==> src/rtl/uart_rx.sv <==
// ---------------------------------------------------------------------------
// uart_rx
//   Oversampling UART receiver. Deserializes start(0) + DATA_WIDTH data bits
//   (LSB first) + optional parity + one stop(1) bit. Each bit is resolved by a
//   2-of-3 majority of the samples taken at edges P/2-1, P/2 and P/2+1 of that
//   bit. Parity and stop bit are checked, and the result is reported once per
//   frame on the final stop-bit edge.
//
// Ports
//   CLK        oversampling clock, Prescale cycles per bit
//   RST        asynchronous active-low reset
//   RX_IN      serial line, already synchronized to CLK, idle high
//   PAR_EN     frame carries a parity bit (latched at start detection)
//   PAR_TYP    0 = even, 1 = odd parity (latched at start detection)
//   Prescale   oversampling ratio 8/16/32 (latched at start detection)
//   P_DATA     last good received word, held until the next good frame
//   data_valid one-cycle pulse, P_DATA has just been updated
//   par_err    one-cycle pulse, parity mismatch
//   stp_err    one-cycle pulse, stop bit sampled as 0
// ---------------------------------------------------------------------------
module uart_rx #(
    parameter int DATA_WIDTH = 8
) (
    input  logic                  CLK,
    input  logic                  RST,
    input  logic                  RX_IN,
    input  logic                  PAR_EN,
    input  logic                  PAR_TYP,
    input  logic [5:0]            Prescale,
    output logic [DATA_WIDTH-1:0] P_DATA,
    output logic                  data_valid,
    output logic                  par_err,
    output logic                  stp_err
);

    typedef enum logic [2:0] {
        IDLE,
        START,
        DATA,
        PARITY,
        STOP
    } state_t;

    localparam logic [2:0] LAST_BIT = 3'(DATA_WIDTH - 1);

    state_t                  state;
    state_t                  next_state;
    logic [5:0]              edge_cnt;
    logic [2:0]              bit_cnt;
    logic [5:0]              p_lat;
    logic                    pen_lat;
    logic                    typ_lat;
    logic [1:0]              smp;
    logic [DATA_WIDTH-1:0]   shreg;
    logic                    par_fail;
    logic                    stp_fail;

    logic [5:0]              half;
    logic                    samp_edge;
    logic                    maj_edge;
    logic                    last_edge;
    logic                    maj;

    assign half      = {1'b0, p_lat[5:1]};
    // The first two samples are stored; the third is the live line value at
    // the majority edge, so the bit is resolved on edge P/2+1 itself.
    assign samp_edge = (edge_cnt == half - 6'd1) || (edge_cnt == half);
    assign maj_edge  = (edge_cnt == half + 6'd1);
    assign last_edge = (edge_cnt == p_lat - 6'd1);
    assign maj       = (smp[1] & smp[0]) | (smp[1] & RX_IN) | (smp[0] & RX_IN);

    // State register
    always_ff @(posedge CLK or negedge RST) begin
        if (!RST) begin
            state <= IDLE;
        end else begin
            state <= next_state;
        end
    end

    // Next-state logic
    always_comb begin
        next_state = state;
        case (state)
            IDLE: begin
                if (!RX_IN) begin
                    next_state = START;
                end
            end
            START: begin
                if (maj_edge && maj) begin
                    next_state = IDLE;
                end else if (last_edge) begin
                    next_state = DATA;
                end
            end
            DATA: begin
                if (last_edge && (bit_cnt == LAST_BIT)) begin
                    next_state = pen_lat ? PARITY : STOP;
                end
            end
            PARITY: begin
                if (last_edge) begin
                    next_state = STOP;
                end
            end
            STOP: begin
                if (last_edge) begin
                    next_state = IDLE;
                end
            end
            default: next_state = IDLE;
        endcase
    end

    // Bit timing, configuration latch and sampling
    always_ff @(posedge CLK or negedge RST) begin
        if (!RST) begin
            edge_cnt <= '0;
            bit_cnt  <= '0;
            p_lat    <= 6'd8;
            pen_lat  <= 1'b0;
            typ_lat  <= 1'b0;
            smp      <= '0;
        end else if (state == IDLE) begin
            bit_cnt <= '0;
            if (!RX_IN) begin
                // The detecting edge is edge 0 of the start bit.
                edge_cnt <= 6'd1;
                p_lat    <= Prescale;
                pen_lat  <= PAR_EN;
                typ_lat  <= PAR_TYP;
            end else begin
                edge_cnt <= '0;
            end
        end else begin
            if (last_edge || (next_state == IDLE)) begin
                edge_cnt <= '0;
            end else begin
                edge_cnt <= edge_cnt + 6'd1;
            end
            if (samp_edge) begin
                smp <= {smp[0], RX_IN};
            end
            if ((state == DATA) && last_edge) begin
                bit_cnt <= bit_cnt + 3'd1;
            end
        end
    end

    // Data path, error flags and registered outputs
    always_ff @(posedge CLK or negedge RST) begin
        if (!RST) begin
            shreg      <= '0;
            par_fail   <= 1'b0;
            stp_fail   <= 1'b0;
            P_DATA     <= '0;
            data_valid <= 1'b0;
            par_err    <= 1'b0;
            stp_err    <= 1'b0;
        end else begin
            data_valid <= 1'b0;
            par_err    <= 1'b0;
            stp_err    <= 1'b0;

            if ((state == IDLE) && !RX_IN) begin
                par_fail <= 1'b0;
                stp_fail <= 1'b0;
            end

            if (maj_edge) begin
                case (state)
                    DATA:    shreg <= {maj, shreg[DATA_WIDTH-1:1]};
                    PARITY:  if (maj != ((^shreg) ^ typ_lat)) par_fail <= 1'b1;
                    STOP:    if (!maj) stp_fail <= 1'b1;
                    default: ;
                endcase
            end

            if ((state == STOP) && last_edge) begin
                par_err    <= par_fail;
                stp_err    <= stp_fail;
                data_valid <= !(par_fail || stp_fail);
                if (!(par_fail || stp_fail)) begin
                    P_DATA <= shreg;
                end
            end
        end
    end

endmodule

==> config.mk <==
export PLATFORM = ihp-sg13g2
export DESIGN_NAME = uart_rx
export DESIGN_NICKNAME = d
export VERILOG_FILES = /design/src/rtl/uart_rx.sv
export SDC_FILE = /design/constraint.sdc
export NUM_CORES = 1
export LEC_CHECK = 0
export BUFFER_PORTS_ARGS = -buffer_cell sg13g2_buf_4
export CAP_MARGIN = 10
export CELL_PAD_IN_SITES_DETAIL_PLACEMENT = 2
export CELL_PAD_IN_SITES_GLOBAL_PLACEMENT = 2
export CORE_MARGIN = 30
export CORE_UTILIZATION = 25
export CTS_CLUSTER_DIAMETER = 150
export CTS_CLUSTER_SIZE = 5
export DETAILED_ROUTE_END_ITERATION = 12
export PLACE_DENSITY = 0.64
export SYNTH_ARGS = -nofsm -noshare
export SYNTH_HDL_FRONTEND = slang
export SYNTH_SLANG_ARGS = --single-unit
==> constraint.sdc <==
create_clock -name CLK -period 1.3 [get_ports CLK]
set_input_delay 0.195 -clock CLK [delete_from_list [all_inputs] [get_ports CLK]]
set_output_delay 0.195 -clock CLK [all_outputs]
set_load 0.02 [all_outputs]
==> summary.md <==
| Metric | Value |
|---|---|
| Total power | `5370 µW` |
| Remaining antenna violation count | `0` |
| Clock Latency Late Sink | `230 ps` |
| Number of I/O port buffers | `21` |
| Drt via density | `5.85` |
| Largest net degree at the start of global routing | `9` |
| Sequential area share after synthesis | `47.0%` |
| Detailed Route WL | `9250 µm` |
| Num CTS Buffers | `9` |
| Hold WC Path Type | `in -> reg` |
| Worst Setup End Kind | `flop` |
| Final Hold Viols | `0` |
| Leak | `0.782 µW` |
| Tcrit/Tclk final | `109%` |
| Hold Buf Count CTS | `0` |
| Crit Path Max Fanout | `5` |
| Fin. max-slew vios | `0` |
| Full die area | `37,600 µm²` |
| Global placement routability congestion | `0.472` |
| Yosys top cell by area | `dfrbpq_1` |
| Die H | `194 µm` |
| Arrival @ worst endpoint | `1520 ps` |
| Clock Path Buffers | `2` |
| Placement Cell Area | `5050 µm²` |
| Hold_ws | `107 ps` |
| Post-Syn Nets | `257` |
| Leading post-synthesis cells by cell area | `dfrbpq_1 47%, mux2_1 12%, xnor2_1 4.5%` |
| Vias in the first global route | `2,202` |
| Max VDD drop | `8620 µV` |
| Yosys warnings | `1` |
| Ant diodes | `0` |
| Max Clock Skew | `9.60 ps` |
| Status | `finished with violations` |
| IO Count | `22` |
| Routed vias | `2,002` |
| Starting Density | `25.4%` |
| Nets | `348` |
| Detailed Routing Iterations Pass 1 | `4` |
| DR WL/cell | `27.0 µm` |
| H-tree Lvls | `3` |
| Reg clk slew, reported paths | `50 ps` |
| Main synth FF type | `dfrbpq_1` |
| CTS tree | `done` |
| Worst-Margin Slew | `274 ps` |
| Post-route DRC | `0` |
| Count leader, synth | `dfrbpq_1` |
| Top cells by count, synth | `43 x dfrbpq_1, 29 x mux2_1, 16 x nor2_1, 16 x nor2b_1` |
| Max-fanout violation count | `0` |
| Setup CP Type | `reg -> reg` |
| Post-layout min period | `1420 ps` |
| Final instance area | `5450 µm²` |
| Max_cap viols | `0` |
| Critical path startpoint category | `flop` |
| Die width | `194 µm` |
| CP cell instances | `nand3b_1 -> mux2_1 -> a221oi_1 -> buf_2 -> a221oi_1 -> or4_2 -> a21oi_1` |
| First-pass GRT wire length | `14,700 µm` |
| Most Frequent Cell on Critical Path | `a221oi_1` |
| Setup TNS after final layout | `-1840 ps` |
| WP data required | `1410 ps` |
| Gate Count Post-Synth | `246` |
| Area Growth Syn to Fin | `21.6%` |
| Mean post-synth cell area | `18.2 µm²` |
| Root Buffer | `buf_4` |
| Num rows | `35` |
| Final worst setup slack | `-118 ps` |
| Worst path max stage delay | `270 ps` |
| Grt total ovfl | `0` |
| GR Util All Layers | `3.49%` |
| Synth Cell Area | `4490 µm²` |
| Violated checks | `setup timing` |
| Post-synthesis sequential element count | `43` |
| Placed wire-length estimate | `7200 µm` |
| Fillers | `1,247` |
| Final setup vio count | `31` |
| Initial antenna violation count | `0` |
| Fraction of layout cells with a size suffix above 1 | `21.9%` |
| Post-synth top area share | `47.0%` |
| Core area | `17,700 µm²` |
| Fmax | `0.705 GHz` |
| Cell at the slowest stage of the critical path | `or4_2` |
| Number of distinct library cells after synthesis | `31` |
| Worst slew margin | `89.1%` |
| Power per cell area | `985 nW/µm²` |
| TAP cells | `0` |
| # clock sinks | `43` |
| Initial DRC count | `53` |
| RSZ-0062 raised after global routing | `yes` |
[critical path, delay by kind of cell (launching register included)]
kind                   cells  cell delay, ps
buffers and inverters      1             120
and+or+nand+nor            2             440
DFF                        1             220
muxes                      1             180
AOI/OAI and AO/OA          3             320
[cell usage in the layout, fill, tap and decap left out, types with 2 or more instances in the layout]
cell type,count
a22oi_1,2
nand3_1,9
nor2b_2,3
nor2_2,2
nand3b_1,3
buf_4,32
nor2_1,14
or3_1,2
a21oi_1,11
buf_2,16
buf_1,51
dfrbpq_2,3
inv_1,14
xor2_1,6
nor3_1,7
xnor2_1,14
mux2_1,29
nand2_1,10
dfrbpq_1,40
a221oi_1,4
a21o_1,4
nor4_2,4
a21oi_2,3
nor2b_1,13
nand2_2,4
and2_1,4
nand2b_1,9
nor4_1,3
o21ai_1,14
buf_8,6
[routing by layer]
metal | GRT usage [%] | wire length, µm | up-vias
Metal3 | 5.32 | 3720 | 4
Metal4 | 0 | 7 | 0
Metal1 | - | - | 1077
Metal5 | 0 | 0 | -
Metal2 | 9.06 | 5520 | 921
[cell type report]
type	instances	area [µm²]	area share, %
timing repair buffer	94	976	17.9
inverter	9	49.0	0.899
clock inverter	5	27.2	0.499
multi-input combinational	180	2140	39.3
sequential	43	2110	38.7
clock buffer	11	145	2.66
[registers in the layout, summed over array words and instances (netlist names), 2 cells and up]
register,count
p_lat,6
P_DATA,8
state,3
smp,2
edge_cnt,6
shreg,8
bit_cnt,3
[report_power, final]
part           switching, µW  internal [µW]
combinational           1080           1180
clock                    320            284
sequential               248           2270
[cell families after synthesis]
kind of cell	after synthesis	share of synthesized area, %
muxes	30	12.2
AOI/OAI and AO/OA	38	8.57
buffers and inverters	23	7.32
xor gates and xnor gates	20	6.47
and+or+nand+nor	92	18.5
DFF	43	47.0
[through the flow]
| step | setup slack (ps) | utilization [%] | instances |
|---|---|---|---|
| 3_3_place_gp | -132 | 28.6 | 318 |
| 6_report | -118 | 30.9 | 342 |
| 3_5_place_dp | -174 | 28.6 | 318 |
| 5_1_grt | -196 | 30.9 | 342 |
| 2_1_floorplan | -15.4 | - | 246 |
| 4_1_cts | -123 | 30.3 | 338 |
[worst paths after layout]
| check | to | slack [ps] | depth (start not counted) | startpoint |
|---|---|---|---|---|
| min in group asynchronous | shreg[7]$_DFFE_PN0P_ | 180 | 1 | RST |
| hold / removal | p_lat[3]$_DFFE_PN1P_ | 110 | 2 | Prescale[3] |
| max in group asynchronous | shreg[0]$_DFFE_PN0P_ | 760 | 3 | RST |
| setup / recovery | edge_cnt[5]$_DFF_PN0_ | -120 | 7 | p_lat[2]$_DFFE_PN0P_ |
| setup reg to reg | edge_cnt[5]$_DFF_PN0_ | -120 | 7 | p_lat[2]$_DFFE_PN0P_ |
| hold reg to reg | par_err$_DFF_PN0_ | 300 | 1 | par_fail$_DFF_PN0_ |
[timing repair]
item                                    in CTS  in global routing
setup buffers                                6                  6
gates resized for setup                     16                 16
pin swaps                                   15                 10
endpoints found under the hold margin        0                  0
endpoints found under the setup margin      35                 35
No activity file was read; power rests on OpenSTA's default activity.
